--- src/rtl/bcd_counter_ctrl.sv ---
// Run controller for a 4-digit BCD counter: converts start/stop/clear/lap pulses
// into a prescaled count enable, counter reset, lap capture and terminal stop.
module bcd_counter_ctrl #(
    parameter int DIV   = 50000,
    parameter int DIV_W = 16
) (
    input  logic        clk,
    input  logic        rst,
    input  logic        start,
    input  logic        stop,
    input  logic        clear,
    input  logic        lap,
    input  logic [15:0] limit,
    input  logic [3:0]  bcd1,
    input  logic [3:0]  bcd2,
    input  logic [3:0]  bcd3,
    input  logic [3:0]  bcd4,
    output logic        cnt_en,
    output logic        cnt_rst,
    output logic [15:0] lap_bcd,
    output logic        lap_valid,
    output logic        running,
    output logic        done
);

    typedef enum logic [1:0] {IDLE, RUN, PAUSE, DONE} state_t;

    localparam logic [DIV_W-1:0] PRESC_LAST = DIV_W'(DIV - 1);

    state_t           state;
    logic [DIV_W-1:0] presc;
    logic [15:0]      digits;
    logic             limit_is_bcd;
    logic             match;

    assign digits = {bcd4, bcd3, bcd2, bcd1};

    // A limit with any digit above 9 can never be reached by a BCD counter.
    assign limit_is_bcd = (limit[15:12] <= 4'd9) && (limit[11:8] <= 4'd9) &&
                          (limit[7:4]   <= 4'd9) && (limit[3:0]  <= 4'd9);

    assign match = (state == RUN) && (limit != 16'h0000) && limit_is_bcd &&
                   (digits == limit);

    always_ff @(posedge clk) begin
        if (rst) begin
            state     <= IDLE;
            presc     <= '0;
            cnt_en    <= 1'b0;
            cnt_rst   <= 1'b1;
            lap_bcd   <= 16'h0000;
            lap_valid <= 1'b0;
            running   <= 1'b0;
            done      <= 1'b0;
        end else begin
            cnt_en  <= 1'b0;
            cnt_rst <= 1'b0;
            if (clear) begin
                state     <= IDLE;
                presc     <= '0;
                cnt_rst   <= 1'b1;
                lap_bcd   <= 16'h0000;
                lap_valid <= 1'b0;
                running   <= 1'b0;
                done      <= 1'b0;
            end else begin
                if (lap && (state == RUN || state == PAUSE)) begin
                    lap_bcd   <= digits;
                    lap_valid <= 1'b1;
                end
                case (state)
                    IDLE: begin
                        if (start && !stop) begin
                            state   <= RUN;
                            presc   <= '0;
                            running <= 1'b1;
                        end
                    end
                    RUN: begin
                        // stop and match both freeze the prescaler and drop any pending tick
                        if (stop) begin
                            state   <= PAUSE;
                            running <= 1'b0;
                        end else if (match) begin
                            state   <= DONE;
                            running <= 1'b0;
                            done    <= 1'b1;
                        end else if (presc == PRESC_LAST) begin
                            cnt_en <= 1'b1;
                            presc  <= '0;
                        end else begin
                            presc <= presc + DIV_W'(1);
                        end
                    end
                    PAUSE: begin
                        if (start && !stop) begin
                            state   <= RUN;
                            running <= 1'b1;
                        end
                    end
                    DONE: begin
                        state <= DONE;
                    end
                    default: begin
                        state   <= IDLE;
                        running <= 1'b0;
                        done    <= 1'b0;
                    end
                endcase
            end
        end
    end

endmodule
--- config.mk ---
export PLATFORM = ihp-sg13g2
export DESIGN_NAME = bcd_counter_ctrl
export DESIGN_NICKNAME = d
export VERILOG_FILES = /design/src/rtl/bcd_counter_ctrl.sv
export SDC_FILE = /design/constraint.sdc
export NUM_CORES = 1
export LEC_CHECK = 0
export BUFFER_PORTS_ARGS = -buffer_cell sg13g2_buf_1
export CORE_MARGIN = 24
export CORE_UTILIZATION = 36
export CTS_CLUSTER_SIZE = 5
export DETAILED_ROUTE_END_ITERATION = 10
export REMOVE_ABC_BUFFERS = 1
export SLEW_MARGIN = 20
export SYNTH_ARGS = -nofsm -noshare
export SYNTH_HDL_FRONTEND = slang
export SYNTH_SLANG_ARGS = --single-unit
export TNS_END_PERCENT = 5
--- constraint.sdc ---
create_clock -name clk -period 1.6 [get_ports clk]
set_input_delay 0.4 -clock clk [delete_from_list [all_inputs] [get_ports clk]]
set_output_delay 0.4 -clock clk [all_outputs]
set_load 0.03 [all_outputs]
--- ihp-sg13g2_excerpts/config.mk ---
# Excerpt of ihp-sg13g2/config.mk
# The design's config.mk overrides what is set with ?=.
export DONT_USE_CELLS += \
sg13g2_lgcp_1 \
sg13g2_sighold \
sg13g2_slgcp_1 \
sg13g2_dfrbp_2
export IO_PLACER_V ?= Metal2
export IO_PLACER_H ?= Metal3
export MIN_ROUTING_LAYER    ?= Metal2
export MAX_ROUTING_LAYER    ?= Metal5
--- ihp-sg13g2_excerpts/tech.lef ---
# Excerpt of ihp-sg13g2/lef/sg13g2_tech.lef
LAYER Metal1
  TYPE ROUTING ;
  DIRECTION HORIZONTAL ;
  PITCH 0.42 ;
  WIDTH 0.16 ;
END Metal1
LAYER Metal2
  TYPE ROUTING ;
  DIRECTION VERTICAL ;
  PITCH 0.48 ;
  WIDTH 0.20 ;
END Metal2
LAYER Metal3
  TYPE ROUTING ;
  DIRECTION HORIZONTAL ;
  PITCH 0.42 ;
  WIDTH 0.20 ;
END Metal3
LAYER Metal4
  TYPE ROUTING ;
  DIRECTION VERTICAL ;
  PITCH 0.48 ;
  WIDTH 0.20 ;
END Metal4
LAYER Metal5
  TYPE ROUTING ;
  DIRECTION HORIZONTAL ;
  PITCH 0.42 ;
  WIDTH 0.20 ;
END Metal5
# Excerpt of ihp-sg13g2/lef/sg13g2_stdcell.lef
SITE CoreSite
  CLASS CORE ;
  SIZE 0.48 BY 3.78 ;
END CoreSite
--- ihp-sg13g2_excerpts/setRC.tcl ---
# Excerpt of ihp-sg13g2/setRC.tcl
# kohm/um and pF/um, for estimates until the routed wires are extracted.
set_layer_rc -layer Metal2 -resistance 2.53519E-03 -capacitance 1.69121E-04
set_layer_rc -layer Metal3 -resistance 1.54329E-03 -capacitance 1.82832E-04
set_layer_rc -layer Metal4 -resistance 6.31424E-04 -capacitance 1.66454E-04
set_layer_rc -layer Metal5 -resistance 6.84051E-04 -capacitance 8.57431E-05
set_wire_rc -signal -resistance 2.07259E-03 -capacitance 1.73072E-04
set_wire_rc -clock -resistance 2.48603E-03 -capacitance 1.44812E-04
--- ihp-sg13g2_excerpts/cells.lib ---
/* Parts of the Liberty data used for synthesis and timing (excerpt, values as in the source).
   Cells: for some kinds of gate, the type with the most total area after synthesis (run 1). Some
   cells of the worst setup path after layout (run 1) are included. Delay tables are given for some
   arcs of that path. Further tables are examples, with their first few index points only.
   Everything else is left out. */
/* ihp-sg13g2/lib/sg13g2_stdcell_typ_1p20V_25C.lib */
library (sg13g2_stdcell_typ_1p20V_25C) {
  delay_model : table_lookup;
  capacitive_load_unit (1,pf);
  leakage_power_unit : "1pW";
  time_unit : "1ns";
  voltage_unit : "1V";
  input_threshold_pct_fall : 50;
  input_threshold_pct_rise : 50;
  nom_temperature : 25;
  nom_voltage : 1.2;
  output_threshold_pct_fall : 50;
  output_threshold_pct_rise : 50;
  slew_lower_threshold_pct_fall : 20;
  slew_lower_threshold_pct_rise : 20;
  slew_upper_threshold_pct_fall : 80;
  slew_upper_threshold_pct_rise : 80;
  operating_conditions (sg13g2_stdcell_typ_1p20V_25C) {
    process : 1;
    temperature : 25;
    voltage : 1.2;
  }
  lu_table_template (TIMING_DELAY_7x7ds1) {
    variable_1 : input_net_transition;
    variable_2 : total_output_net_capacitance;
  }
  power_lut_template (passive_POWER_7x1ds1) {
    variable_1 : input_transition_time;
  }
  cell (sg13g2_a21oi_1) {
    area : 9.072;
    cell_leakage_power : 114.477;
    pin (Y) {
      direction : "output";
      function : "!((A1*A2)+B1)";
    }
    pin (A1) {
      direction : "input";
      capacitance : 0.00301392;
      rise_capacitance : 0.00298592;
      fall_capacitance : 0.00304192;
    }
    pin (A2) {
      direction : "input";
      capacitance : 0.00304949;
      rise_capacitance : 0.00309582;
      fall_capacitance : 0.00300316;
    }
    pin (B1) {
      direction : "input";
      capacitance : 0.00287829;
      rise_capacitance : 0.0029488;
      fall_capacitance : 0.00280779;
    }
  }
  cell (sg13g2_buf_2) {
    area : 9.072;
    pin (X) {
      direction : "output";
      function : "A";
      timing () {
        related_pin : "A";
        timing_sense : positive_unate;
        timing_type : combinational;
        cell_fall (TIMING_DELAY_7x7ds1) {
          index_1 ("0.0186, 0.0966, 0.174, 0.3294, 0.6408, 1.263, 2.5074");
          index_2 ("0.001, 0.0468, 0.078, 0.1296, 0.216, 0.36, 0.6");
          values ( \
            "0.0610477, 0.122568, 0.157706, 0.215185, 0.311077, 0.470558, 0.736255", \
            "0.0973287, 0.160149, 0.195372, 0.252816, 0.348678, 0.508213, 0.773823", \
            "0.121182, 0.185907, 0.221283, 0.278717, 0.374545, 0.533945, 0.799671", \
            "0.154834, 0.224317, 0.259635, 0.317004, 0.4127, 0.572011, 0.837483", \
            "0.200369, 0.278554, 0.314848, 0.371552, 0.466412, 0.625818, 0.890958", \
            "0.25536, 0.348347, 0.386094, 0.442896, 0.537948, 0.696205, 0.961124", \
            "0.323575, 0.436744, 0.478766, 0.539276, 0.635419, 0.794093, 1.05872" \
          );
        }
      }
    }
    pin (A) {
      direction : "input";
      capacitance : 0.00261926;
      rise_capacitance : 0.002663;
      fall_capacitance : 0.00257552;
    }
  }
  cell (sg13g2_dfrbpq_1) {
    area : 48.9888;
    cell_leakage_power : 510.516;
    pin (Q) {
      direction : "output";
      function : "IQ";
    }
    pin (CLK) {
      direction : "input";
      capacitance : 0.00276968;
      rise_capacitance : 0.00296935;
      fall_capacitance : 0.00253673;
      internal_power () {
        rise_power (passive_POWER_7x1ds1) {
          index_1 ("0.0186, 0.0966, 0.174");
          values ( \
            "0.0110468, 0.0106605, 0.0106869" \
          );
        }
      }
    }
    pin (D) {
      direction : "input";
      capacitance : 0.00141962;
      rise_capacitance : 0.00140953;
      fall_capacitance : 0.00142972;
    }
    pin (RESET_B) {
      direction : "input";
      capacitance : 0.00508666;
      rise_capacitance : 0.00509659;
      fall_capacitance : 0.00507838;
    }
    ff (IQ,IQN) {
      clear : "RESET_B'";
      clocked_on : "CLK";
      next_state : "D";
    }
  }
  cell (sg13g2_nand2_1) {
    area : 7.2576;
    cell_leakage_power : 81.2456;
    pin (Y) {
      direction : "output";
      function : "!(A*B)";
    }
    pin (A) {
      direction : "input";
      capacitance : 0.00288593;
      rise_capacitance : 0.00292764;
      fall_capacitance : 0.00284422;
    }
    pin (B) {
      direction : "input";
      capacitance : 0.00297812;
      rise_capacitance : 0.00309603;
      fall_capacitance : 0.0028602;
    }
  }
  cell (sg13g2_nand2b_1) {
    area : 9.072;
    pin (Y) {
      direction : "output";
      function : "!(!A_N*B)";
      timing () {
        related_pin : "A_N";
        timing_sense : positive_unate;
        timing_type : combinational;
        cell_fall (TIMING_DELAY_7x7ds1) {
          index_1 ("0.0186, 0.0966, 0.174, 0.3294, 0.6408, 1.263, 2.5074");
          index_2 ("0.001, 0.0234, 0.039, 0.0648, 0.108, 0.18, 0.3");
          values ( \
            "0.0626503, 0.158686, 0.222765, 0.32854, 0.505194, 0.799829, 1.29049", \
            "0.0948581, 0.191487, 0.25572, 0.361616, 0.538731, 0.83314, 1.32399", \
            "0.11484, 0.211766, 0.276001, 0.381948, 0.558875, 0.853438, 1.34449", \
            "0.142651, 0.240671, 0.305152, 0.411212, 0.588038, 0.882696, 1.37386", \
            "0.179495, 0.280579, 0.34457, 0.450354, 0.627321, 0.922105, 1.41301", \
            "0.224471, 0.333789, 0.397423, 0.502937, 0.67897, 0.973889, 1.46451", \
            "0.27708, 0.403655, 0.467955, 0.573956, 0.750569, 1.04411, 1.53455" \
          );
        }
      }
    }
    pin (A_N) {
      direction : "input";
      capacitance : 0.00224218;
      rise_capacitance : 0.0022721;
      fall_capacitance : 0.00221226;
    }
    pin (B) {
      direction : "input";
      capacitance : 0.00302537;
      rise_capacitance : 0.00314371;
      fall_capacitance : 0.00290704;
    }
  }
}
* Use of the excerpt's cells after synthesis (run 1) *
instances and area
  cell                           count  area (sq um)
  dfrbpq_1                       39     1910.6
  a21oi_1                        48     435.5
  nand2_1                        56     406.4
  nand2b_1                       8      72.6
  buf_2                          2      18.1
  types not in the excerpt (23)  149    1513.2
  all cells                      302    4356.4

* Worst setup path after layout (run 1), arc by arc *
Loads are pin plus wire capacitance. Wire resistance can move a delay away from a plain table lookup.

launch
  path kind = input -> register
  input arrival = 0.4000 ns

arcs
  cell      arc       transitions   wire delay to the input (ns)  input transition (ns)  fanout  load capacitance (pF)  arc delay (ns)  output arrival (ns)
  buf_1     A -> X    fall -> fall  0.0000                        0.0001                 5       0.0216                 0.0953          0.4954
  nand2b_1  A_N -> Y  fall -> fall  0.0002                        0.0746                 2       0.0086                 0.1182          0.6138
  a21oi_1   A2 -> Y   fall -> rise  0.0001                        0.0650                 1       0.0079                 0.1131          0.7270
  nand4_1   D -> Y    rise -> fall  0.0001                        0.0962                 2       0.0124                 0.2008          0.9278
  or4_1     B -> X    fall -> fall  0.0001                        0.1778                 4       0.0170                 0.2908          1.2188
  buf_2     A -> X    fall -> fall  0.0004                        0.0891                 8       0.0368                 0.1425          1.3616
  a221oi_1  B2 -> Y   fall -> rise  0.0008                        0.0695                 1       0.0040                 0.1528          1.5153

at the end point
  arrival time = 1.5153 ns
  required time = 1.6809 ns
  setup slack = 0.1656 ns

==> results.sh, run 1 <==
export IMPL_crit_cells=7
export IMPL_cp_buffers_inverters=2
export IMPL_power_leakage_uw=0.411
export IMPL_launching_point_of_the_worst_reg2reg_path="state[0]$_SDFFE_PP0P_"
export IMPL_horiz_die_dim_um=158
export IMPL_hpwl_mm=8.02
export IMPL_critical_path_cell_chain="buf_1 > nand2b_1 > a21oi_1 > nand4_1 > or4_1 > buf_2 > a221oi_1"
export IMPL_cp_data_arrival_time_ns=1.52
export IMPL_floorplan_core_area_um2=11600
export IMPL_clock_latency_ns=0.23
export IMPL_ff2ff_path_depth=7
export IMPL_clock_root_buffer="sg13g2_buf_4"
export IMPL_cellPowerDensity_nw_per_um2=364
export IMPL_first_global_vias=2476
export IMPL_critPathKind="in2reg"
export IMPL_drt_antenna_violating_nets=0
export IMPL_die_h_um=158
export IMPL_drc=0
export IMPL_synth_top_area_share=0.439
export IMPL_crit_path_start="limit[3]"
export IMPL_tritoncts="done"
export IMPL_critPathCaptureType="flop"
export IMPL_cp_top_family="simple AND/OR/NAND/NOR gates"
export IMPL_yosys_area_top_type="sg13g2_dfrbpq_1"
export IMPL_routed_wirelength_mm=9.82
export IMPL_synthesis_area_um2=4360
export IMPL_finish_cell_count_without_fillers=422
export IMPL_grt_first_pass_wirelength_mm=15.4
export IMPL_postCtsResizedCells=0
export IMPL_tritoncts_num_buffers=9
export IMPL_peak_vdd_ir_uv=5010
export IMPL_synth_seq_area_share=0.439
export IMPL_worst_path_max_delay_cell="sg13g2_or4_1"
export IMPL_post_route_period_util=0.896
export IMPL_fmax_achieved_mhz=697
export IMPL_ff_latch_area_um2=1910
export IMPL_min_path_type="reg2reg"
export IMPL_initialDrtViolationCount=163
export IMPL_max_fanout_violation_count=0
export IMPL_multi_input_comb_area_um2=2240
export IMPL_detail_route_first_pass_iterations=4
export IMPL_slowest_delay_ns=0.29
export IMPL_cts_hold_buf=0
export IMPL_finish_utilization=0.452
export IMPL_nNetsFinal=461
export IMPL_synthToLayoutAreaGrowth_pct=20.7
export IMPL_final_max_slew_violation_count=0
export IMPL_startpoint_type="primary input"
export IMPL_worst_hold_startpoint="done$_SDFFE_PP0P_"
export IMPL_timing_slew_headroom=0.861
export IMPL_worst_slew_pin_transition_ns=0.347
export IMPL_port_buffer_count=58
export IMPL_worst_hold_slack_ns=0.294
export IMPL_hold_viol=0
export IMPL_drv_max_cap_violation_count=0
export IMPL_ys_top_cells_by_area="sg13g2_dfrbpq_1, sg13g2_a21oi_1, sg13g2_nand2_1, sg13g2_o21ai_1, sg13g2_nor3_1"
export IMPL_crit_required_ns=1.68
export IMPL_io_pins=59
export IMPL_antenna_found_initial=0
export IMPL_run_status="finished clean"
export IMPL_avgRoutedWirePerCell_um=23.3
export IMPL_skew_ns=0.00826
export IMPL_mean_syn_cell_area_um2=14.4
export IMPL_synth_seq_cells=39
export IMPL_row_count=28
export IMPL_antennaDiodeCount=0
export IMPL_postLayoutCellArea_um2=5260
export IMPL_overall_routing_resource_usage=0.0553
export IMPL_clkSlewWorstSetupHoldPaths_ns=0.04
export IMPL_netlist_instances=302
export IMPL_number_of_tap_cells_inserted=0
export IMPL_min_path_cells=2
export IMPL_rd_place_congestion=0.475
export IMPL_placed_cells=412
export IMPL_post_dp_cell_area_um2=5120
export IMPL_pin_count_of_the_biggest_net_entering_global_routing=9
export IMPL_start_util=0.374
export IMPL_clock_sinks=39
export IMPL_yosys_warnings=1
export IMPL_setup_total_negative_slack_ns=0
export IMPL_synth_lib_cells_used_distinct=28
export IMPL_cts_post_setup_buffers_inserted=0
export IMPL_worst_path_fanout_max=8
export IMPL_cts_buffer_depth=2
export IMPL_finalCriticalPeriod_ns=1.43
export IMPL_setup_violations=0
export IMPL_rsz0062_at_grt="no"
export IMPL_post_route_cells_drive_above_1_share=0.0403
export IMPL_cts_htree_levels=3
export IMPL_vias=2468
export IMPL_dieArea_um2=25000
export IMPL_global_route_overflow_total=0
export IMPL_drt_vias_per_instance=5.85
export IMPL_final_fill_count=731
[registers in the layout (all words and copies together) (netlist names)]
register   count
lap_bcd       16
presc         16
state          2
cnt_en         1
cnt_rst        1
done           1
lap_valid      1
running        1
[tightest hold or removal path, stage by stage, from the launching register on]
cell             delay (ns)
sg13g2_dfrbpq_1        0.18
sg13g2_a21oi_1         0.05
sg13g2_nor2_1          0.04
[path summary, 6_finish.rpt]
path	end	slack [ns]
hold / removal	done$_SDFFE_PP0P_	0.29
setup reg to reg	lap_bcd[4]$_SDFFE_PP0P_	0.21
setup / recovery	state[1]$_SDFFE_PP0P_	0.17
hold reg to reg	done$_SDFFE_PP0P_	0.29
[cells by family (layout without fill, tap and decap cells)]
group / Yosys count / count (layout) / share of synthesized area
compound gates: 80 / 80 / 0.180
xor+xnor: 9 / 9 / 0.0300
buf+inv: 23 / 105 / 0.0462
flops: 39 / 39 / 0.439
other cells: 1 / 39 / 0.00167
simple gates: 150 / 150 / 0.304
[per-stage QoR]
stage / total power, µW / setup slack [ns]
detailed placement: 1480 / -0.0402
floorplan: 1420 / 0.0758
global route: 1980 / 0.0533
finish: 1920 / 0.166
global placement: 1480 / 0.0371
CTS: 1920 / 0.198
[per-layer routing]
layer,track usage,vias up,wire (µm)
Metal4,0.00112,2,389
Metal2,0.144,1098,5220
Metal5,0,-,6
Metal3,0.0832,74,4210
Metal1,-,1294,-
[synthesized netlist by cell type]
master,n
sg13g2_nand2_1,56
sg13g2_a21oi_1,48
sg13g2_dfrbpq_1,39
sg13g2_nor2_1,18
sg13g2_o21ai_1,18
sg13g2_nor3_1,16
sg13g2_a21o_1,11
sg13g2_nand4_1,11
sg13g2_nor4_1,10
sg13g2_inv_1,9
sg13g2_nand3_1,9
sg13g2_nor2b_1,9
sg13g2_buf_1,8
sg13g2_nand2b_1,8
sg13g2_xor2_1,7
sg13g2_and2_1,4
sg13g2_a221oi_1,3
sg13g2_nor4_2,3
sg13g2_buf_2,2
sg13g2_buf_4,2
sg13g2_buf_8,2
sg13g2_or2_1,2
sg13g2_xnor2_1,2
sg13g2_nand2b_2,1
sg13g2_nand3b_1,1
sg13g2_nor3_2,1
sg13g2_or4_1,1
sg13g2_tiehi,1
[report_power, final]
group	total [µW]	switching [µW]	internal, µW
Clock	447	238	208
Combinational	147	96.2	50.5
Sequential	1320	1.95	1320
[cell type report]
cell class              instances  share of cell area
clock buffers                   9              0.0248
flip-flops and latches         39               0.363
inverters                       9             0.00931
clock inverters                 1             0.00103
multi-input cells             239               0.425
tie cells                      39              0.0538
repair buffers                 86               0.122
[placed cells by master (no fill, tap or decap), types with 9 or more instances in the layout]
cell	instances
sg13g2_nand3_1	9
sg13g2_nand4_1	11
sg13g2_buf_1	83
sg13g2_nor4_1	10
sg13g2_buf_4	9
sg13g2_dfrbpq_1	39
sg13g2_a21o_1	11
sg13g2_a21oi_1	48
sg13g2_nor3_1	16
sg13g2_inv_1	10
sg13g2_nor2_1	18
sg13g2_tiehi	39
sg13g2_nor2b_1	9
sg13g2_o21ai_1	18
sg13g2_nand2_1	56
Note: power is estimated with default switching activity, not from simulation.
==> run 2, diff against run 1 <==
- SETUP_SLACK_MARGIN: unset -> 0.3
==> run 2 against run 1 <==
Effect of this change:
- die area unchanged
- global-route usage increased by 0.13 points
- design area is 2.9% higher
- routed wire length up 2.8%
- clock power about the same
- clock skew about the same
- utilization is 1.3 points higher
==> results.sh, run 2 (synthesis gave the netlist of run 1 again) <==
export IMPL_wl_metal4_um=495
export IMPL_pin_count_of_the_biggest_net_entering_global_routing=9
export IMPL_worst_path_fanout_max=8
export IMPL_avgRoutedWirePerCell_um=23.5
export IMPL_grt_first_pass_wirelength_mm=15.8
export IMPL_finalCriticalPeriod_ns=1.48
export IMPL_antennaDiodeCount=0
export IMPL_tritoncts="done"
export IMPL_min_path_type="reg2reg"
export IMPL_clock_latency_ns=0.23
export IMPL_worst_hold_path_endpoint="done$_SDFFE_PP0P_"
export IMPL_layout_commonest_cell="sg13g2_buf_1"
export IMPL_number_of_tap_cells_inserted=0
export IMPL_drt_metal2_wl_mm=5.35
export IMPL_first_global_vias=2519
export IMPL_horiz_die_dim_um=158
export IMPL_row_count=28
export IMPL_post_route_period_util=0.922
export IMPL_dieArea_um2=25000
export IMPL_io_pins=59
export IMPL_worst_hold_startpoint="done$_SDFFE_PP0P_"
export IMPL_post_route_cells_drive_above_1_share=0.0676
export IMPL_cts_htree_levels=3
export IMPL_worst_hold_slack_ns=0.295
export IMPL_overall_routing_resource_usage=0.0566
export IMPL_skew_ns=0.00778
export IMPL_critPathKind="in2reg"
export IMPL_rd_place_congestion=0.475
export IMPL_initialDrtViolationCount=157
export IMPL_crit_required_ns=1.70
export IMPL_launching_point_of_the_worst_reg2reg_path="state[1]$_SDFFE_PP0P_"
export IMPL_routed_wirelength_mm=10.1
export IMPL_final_max_slew_violation_count=0
export IMPL_die_h_um=158
export IMPL_clock_sinks=39
export IMPL_setup_total_negative_slack_ns=0
export IMPL_global_route_overflow_total=0
export IMPL_dr_wl_metal3_mm=4.24
export IMPL_rsz0062_at_grt="yes"
export IMPL_startpoint_type="primary input"
export IMPL_clock_root_buffer="sg13g2_buf_4"
export IMPL_final_cell_mix="sg13g2_buf_1, sg13g2_nand2_1, sg13g2_a21oi_1"
export IMPL_hpwl_mm=8.02
export IMPL_synthToLayoutAreaGrowth_pct=24.3
export IMPL_setup_violations=0
export IMPL_max_fanout_violation_count=0
export IMPL_cts_hold_buf=0
export IMPL_ff2ff_path_depth=7
export IMPL_antenna_found_initial=0
export IMPL_clkSlewWorstSetupHoldPaths_ns=0.04
export IMPL_reg2reg_to="presc[8]$_SDFFE_PP0P_"
export IMPL_worst_slew_pin_transition_ns=0.356
export IMPL_cellPowerDensity_nw_per_um2=354
export IMPL_hold_viol=0
export IMPL_cp_data_arrival_time_ns=1.57
export IMPL_nNetsFinal=468
export IMPL_min_path_cells=2
export IMPL_final_fill_count=724
export IMPL_timing_slew_headroom=0.858
export IMPL_drt_vias_per_instance=5.86
export IMPL_fmax_achieved_mhz=678
export IMPL_drt_antenna_violating_nets=0
export IMPL_vias=2514
export IMPL_critPathCaptureType="flop"
export IMPL_run_status="finished clean"
export IMPL_place_worst_setup_slack_ns=-0.0402
export IMPL_power_leakage_uw=0.402
export IMPL_cts_buffer_depth=2
export IMPL_tritoncts_num_buffers=9
export IMPL_start_util=0.374
export IMPL_largestRegisters="lap_bcd (16), presc (16), state (2)"
export IMPL_port_buffer_count=58
export IMPL_drv_max_cap_violation_count=0
export IMPL_drc=0
export IMPL_peak_vdd_ir_uv=4990
export IMPL_regToRegSetupSlack_ns=0.27
export IMPL_floorplan_core_area_um2=11600
export IMPL_detail_route_first_pass_iterations=4
export IMPL_setup_slack_ns=0.125
## run 2: changes by cell type in the layout (fill, tap and decap cells not counted), sizes merged
cell  before  now
buf       95  102
## run 2: routing by layer
layer | GRT usage | share of wire
Metal3 | 0.0838 | 0.42
Metal5 | 0 | 0
Metal4 | 0.00428 | 0.049
Metal2 | 0.146 | 0.53
## run 2: final cells by class
type / instances / area [µm²] / area share
multi-input cells: 239 / 2280 / 0.420
clock buffers: 9 / 131 / 0.0241
clock inverters: 1 / 5.44 / 0.00101
repair buffers: 93 / 760 / 0.140
flip-flops and latches: 39 / 1910 / 0.353
inverters: 9 / 49.0 / 0.00905
tie cells: 39 / 283 / 0.0523
## run 2: worst max-delay path, cell delays in order
cell             delay, ns
sg13g2_buf_2          0.08
sg13g2_nand2b_1       0.11
sg13g2_a221oi_1       0.18
sg13g2_nand4_1        0.19
sg13g2_buf_1          0.12
sg13g2_buf_1          0.07
sg13g2_nor4_2         0.13
sg13g2_buf_8          0.13
sg13g2_nor3_1         0.04
sg13g2_o21ai_1        0.11
## run 2: timing repair
action                                 CTS  global route
gates resized for setup                 15             0
pin swaps                                8             0
setup endpoints to repair               28            32
setup buffers                            7             0
endpoints found under the hold margin    0             0
## run 2: worst max-delay path by stage
stage / slack (ns) / endpoint / depth (start not counted) / from
after floorplan: 0.08 / presc[10]$_SDFFE_PP0P_ / 6 / bcd3[0]
after global placement: 0.04 / presc[0]$_SDFFE_PP0P_ / 8 / limit[13]
after detailed placement: -0.04 / state[1]$_SDFFE_PP0P_ / 7 / limit[3]
after CTS: 0.28 / state[1]$_SDFFE_PP0P_ / 8 / limit[8]
after global routing: 0.07 / presc[13]$_SDFFE_PP0P_ / 10 / limit[8]
final: 0.12 / presc[9]$_SDFFE_PP0P_ / 10 / limit[3]
## run 2: stage by stage
stage | util | cells | area (µm²) | power, µW
3_3_place_gp | 0.440 | 412 | 5120 | 1480
6_report | 0.465 | 429 | 5410 | 1920
2_1_floorplan | - | 326 | 4480 | 1420
4_1_cts | 0.465 | 429 | 5410 | 1930
3_5_place_dp | 0.440 | 412 | 5120 | 1480
5_1_grt | 0.465 | 429 | 5410 | 1990
## run 2: where the power goes
group          switching (µW)  internal (µW)  total (µW)
clock network             235            208         444
logic                    98.7           51.9         151
registers                1.95           1320        1320
==> run 3, diff against run 2 <==
- ABC_AREA: unset -> 1
- CORE_MARGIN: 24 -> unset
- clock period: 1.6 -> 1.47 ns (I/O delays scaled with it)
==> run 3 against run 2 <==
Effect of this change:
- design area is 19% higher
- area after synthesis is 7.4% higher
- utilization is 5.3 points higher
- setup slack better by 0.057 ns
- clock power is 6.3% higher
- hold slack worse by 0.0091 ns
- largest cell class unchanged
- combinational power is 83% higher
- clock-buffer cell count stayed put
- global-route usage is 1.2 points higher
- flip-flop and latch count stayed put
==> results.sh, run 3 <==
export IMPL_run_status="finished clean"
export IMPL_global_route_overflow_total=0
export IMPL_ff_latch_area_um2=1920
export IMPL_cellPowerDensity_nw_per_um2=340
export IMPL_io_pins=59
export IMPL_postLayoutCellArea_um2=6440
export IMPL_min_path_type="reg2reg"
export IMPL_synthMostInstantiatedCell="sg13g2_nand2_1"
export IMPL_tritoncts_num_buffers=9
export IMPL_ys_top_cells_by_area="sg13g2_dfrbpq_1, sg13g2_nand2_1, sg13g2_nor2_1, sg13g2_inv_1, sg13g2_a21oi_1"
export IMPL_horiz_die_dim_um=149
export IMPL_drt_vias_per_instance=4.90
export IMPL_start_util=0.377
export IMPL_critPathKind="in2reg"
export IMPL_clkSlewWorstSetupHoldPaths_ns=0.04
export IMPL_grt_first_pass_wirelength_mm=17.1
export IMPL_detail_route_first_pass_iterations=4
export IMPL_hpwl_mm=8.60
export IMPL_power_leakage_uw=0.386
export IMPL_drt_antenna_violating_nets=0
export IMPL_port_buffer_count=58
export IMPL_number_of_tap_cells_inserted=0
export IMPL_ys_dominant_reg_cell="sg13g2_dfrbpq_1"
export IMPL_synth_mux_area_frac=0
export IMPL_startpoint_type="primary input"
export IMPL_clock_latency_ns=0.23
export IMPL_sum_of_internal_switching_and_leakage_power_uw=2190
export IMPL_final_max_slew_violation_count=0
export IMPL_die_h_um=149
export IMPL_yosys_area_top_type="sg13g2_dfrbpq_1"
export IMPL_clock_root_buffer="sg13g2_buf_4"
export IMPL_tritoncts="done"
export IMPL_final_cell_mix="sg13g2_buf_1, sg13g2_nand2_1, sg13g2_inv_1"
export IMPL_skew_ns=0.00756
export IMPL_pin_count_of_the_biggest_net_entering_global_routing=9
export IMPL_cp_data_arrival_time_ns=1.40
export IMPL_synth_seq_cells=39
export IMPL_synth_seq_area_share=0.408
export IMPL_nNetsFinal=621
export IMPL_mean_syn_cell_area_um2=11.7
export IMPL_multi_input_comb_area_um2=2500
export IMPL_regToRegSetupSlack_ns=0.24
export IMPL_antennaDiodeCount=0
export IMPL_cts_hold_buf=0
export IMPL_cts_buffer_depth=2
export IMPL_setup_slack_ns=0.182
export IMPL_hold_viol=0
export IMPL_rd_place_congestion=0.503
export IMPL_synthesis_area_um2=4680
export IMPL_setup_violations=0
export IMPL_synth_top_area_share=0.408
export IMPL_crit_required_ns=1.58
export IMPL_post_dp_cell_area_um2=5820
export IMPL_max_fanout_violation_count=0
export IMPL_synth_top_cells_by_count="sg13g2_nand2_1, sg13g2_nor2_1, sg13g2_inv_1, sg13g2_dfrbpq_1, sg13g2_a21oi_1"
export IMPL_initialDrtViolationCount=173
export IMPL_fmax_achieved_mhz=776
export IMPL_row_count=29
export IMPL_timing_slew_headroom=0.918
export IMPL_dieArea_um2=22200
export IMPL_setup_total_negative_slack_ns=0
export IMPL_clock_sinks=39
export IMPL_floorplan_core_area_um2=12400
export IMPL_layout_commonest_cell="sg13g2_buf_1"
export IMPL_post_synth_and_or_nand_nor_area_fraction=0.368
export IMPL_post_route_cells_drive_above_1_share=0.174
export IMPL_worst_path_fanout_max=7
export IMPL_post_route_period_util=0.876
export IMPL_first_global_vias=2894
export IMPL_drc=0
export IMPL_drv_max_cap_violation_count=0
export IMPL_finalCriticalPeriod_ns=1.29
export IMPL_place_worst_setup_slack_ns=-0.155
export IMPL_yosys_warnings=1
export IMPL_netlist_instances=400
export IMPL_routed_wirelength_mm=10.7
export IMPL_synth_compound_area_frac=0.123
export IMPL_cts_htree_levels=3
export IMPL_synthToLayoutAreaGrowth_pct=37.6
export IMPL_largestRegisters="lap_bcd (16), presc (16), state (2)"
export IMPL_critPathCaptureType="flop"
export IMPL_final_fill_count=810
export IMPL_vias=2851
export IMPL_post_synth_xor_area_fraction=0.00621
export IMPL_overall_routing_resource_usage=0.0681
export IMPL_combinational_family_with_the_most_area_after_synthesis="simple AND/OR/NAND/NOR gates"
export IMPL_worst_hold_slack_ns=0.286
export IMPL_antenna_found_initial=0
export IMPL_synth_lib_cells_used_distinct=23
export IMPL_avgRoutedWirePerCell_um=18.4
export IMPL_worst_slew_pin_transition_ns=0.207
export IMPL_peak_vdd_ir_uv=5530
export IMPL_rsz0062_at_grt="yes"
## run 3: cell types whose count changed in the layout (fill, tap and decap cells not counted), sizes merged, moves of 10 or more
| cell | change |
|---|---|
| nor2 | +62 |
| inv | +61 |
| buf | +47 |
| nand2 | +43 |
| a21oi | -15 |
| o21ai | +12 |
| a21o | -11 |
| nor3 | -11 |
| nor4 | -10 |
## run 3: final cells by class
type	count	share of cell area
Tie cell	39	0.0440
Multi-Input combinational cell	284	0.388
Timing Repair Buffer	140	0.187
Clock buffer	9	0.0203
Clock inverter	1	0.000846
Inverter	70	0.0615
Sequential cell	39	0.298
## run 3: power by group
group	total [µW]	switching, µW	internal [µW]
clock network	472	246	226
registers	1440	2.01	1440
logic	276	159	117
total	2190	406	1780
## run 3: final timing paths
check | depth (start not counted) | to | from
max | 14 | presc[2]$_SDFFE_PP0P_ | limit[3]
min | 2 | lap_bcd[1]$_SDFFE_PP0P_ | lap_bcd[1]$_SDFFE_PP0P_
max reg2reg | 12 | presc[5]$_SDFFE_PP0P_ | state[1]$_SDFFE_PP0P_
min reg2reg | 2 | lap_bcd[1]$_SDFFE_PP0P_ | lap_bcd[1]$_SDFFE_PP0P_
## run 3: routing by layer
layer | vias up | share of wire | wire length, µm | global-route usage
Metal1 | 1588 | - | - | -
Metal2 | 1221 | 0.52 | 5590 | 0.164
Metal3 | 42 | 0.46 | 4930 | 0.113
Metal4 | 0 | 0.017 | 184 | 0.000415
Metal5 | - | 0 | 0 | 0
## run 3: worst max-delay path: stages
cell,delay (ns)
sg13g2_buf_16,0.06
sg13g2_buf_8,0.07
sg13g2_nor2_2,0.07
sg13g2_nand2_2,0.06
sg13g2_nor2_2,0.06
sg13g2_nand2_2,0.07
sg13g2_buf_2,0.09
sg13g2_nor2b_1,0.08
sg13g2_nand2_2,0.05
sg13g2_nand2_2,0.10
sg13g2_buf_1,0.10
sg13g2_nor2b_2,0.09
sg13g2_a21oi_2,0.09
sg13g2_nor2_2,0.05
## run 3: logic make-up after synthesis
kind of cell    count (synthesis)
other cells                     1
flops                          39
buf+inv                        76
compound gates                 63
xor+xnor                        2
simple gates                  219
## run 3: per-stage QoR
stage / std cells / util
global route: 582 / 0.518
CTS: 570 / 0.503
detailed placement: 555 / 0.469
global placement: 555 / 0.469
floorplan: 432 / -
finish: 582 / 0.518
## run 3: repair_timing
action,in CTS,in global routing
pin swaps,17,25
endpoints found under the setup margin,33,36
setup buffers,5,12
resized for setup,58,28
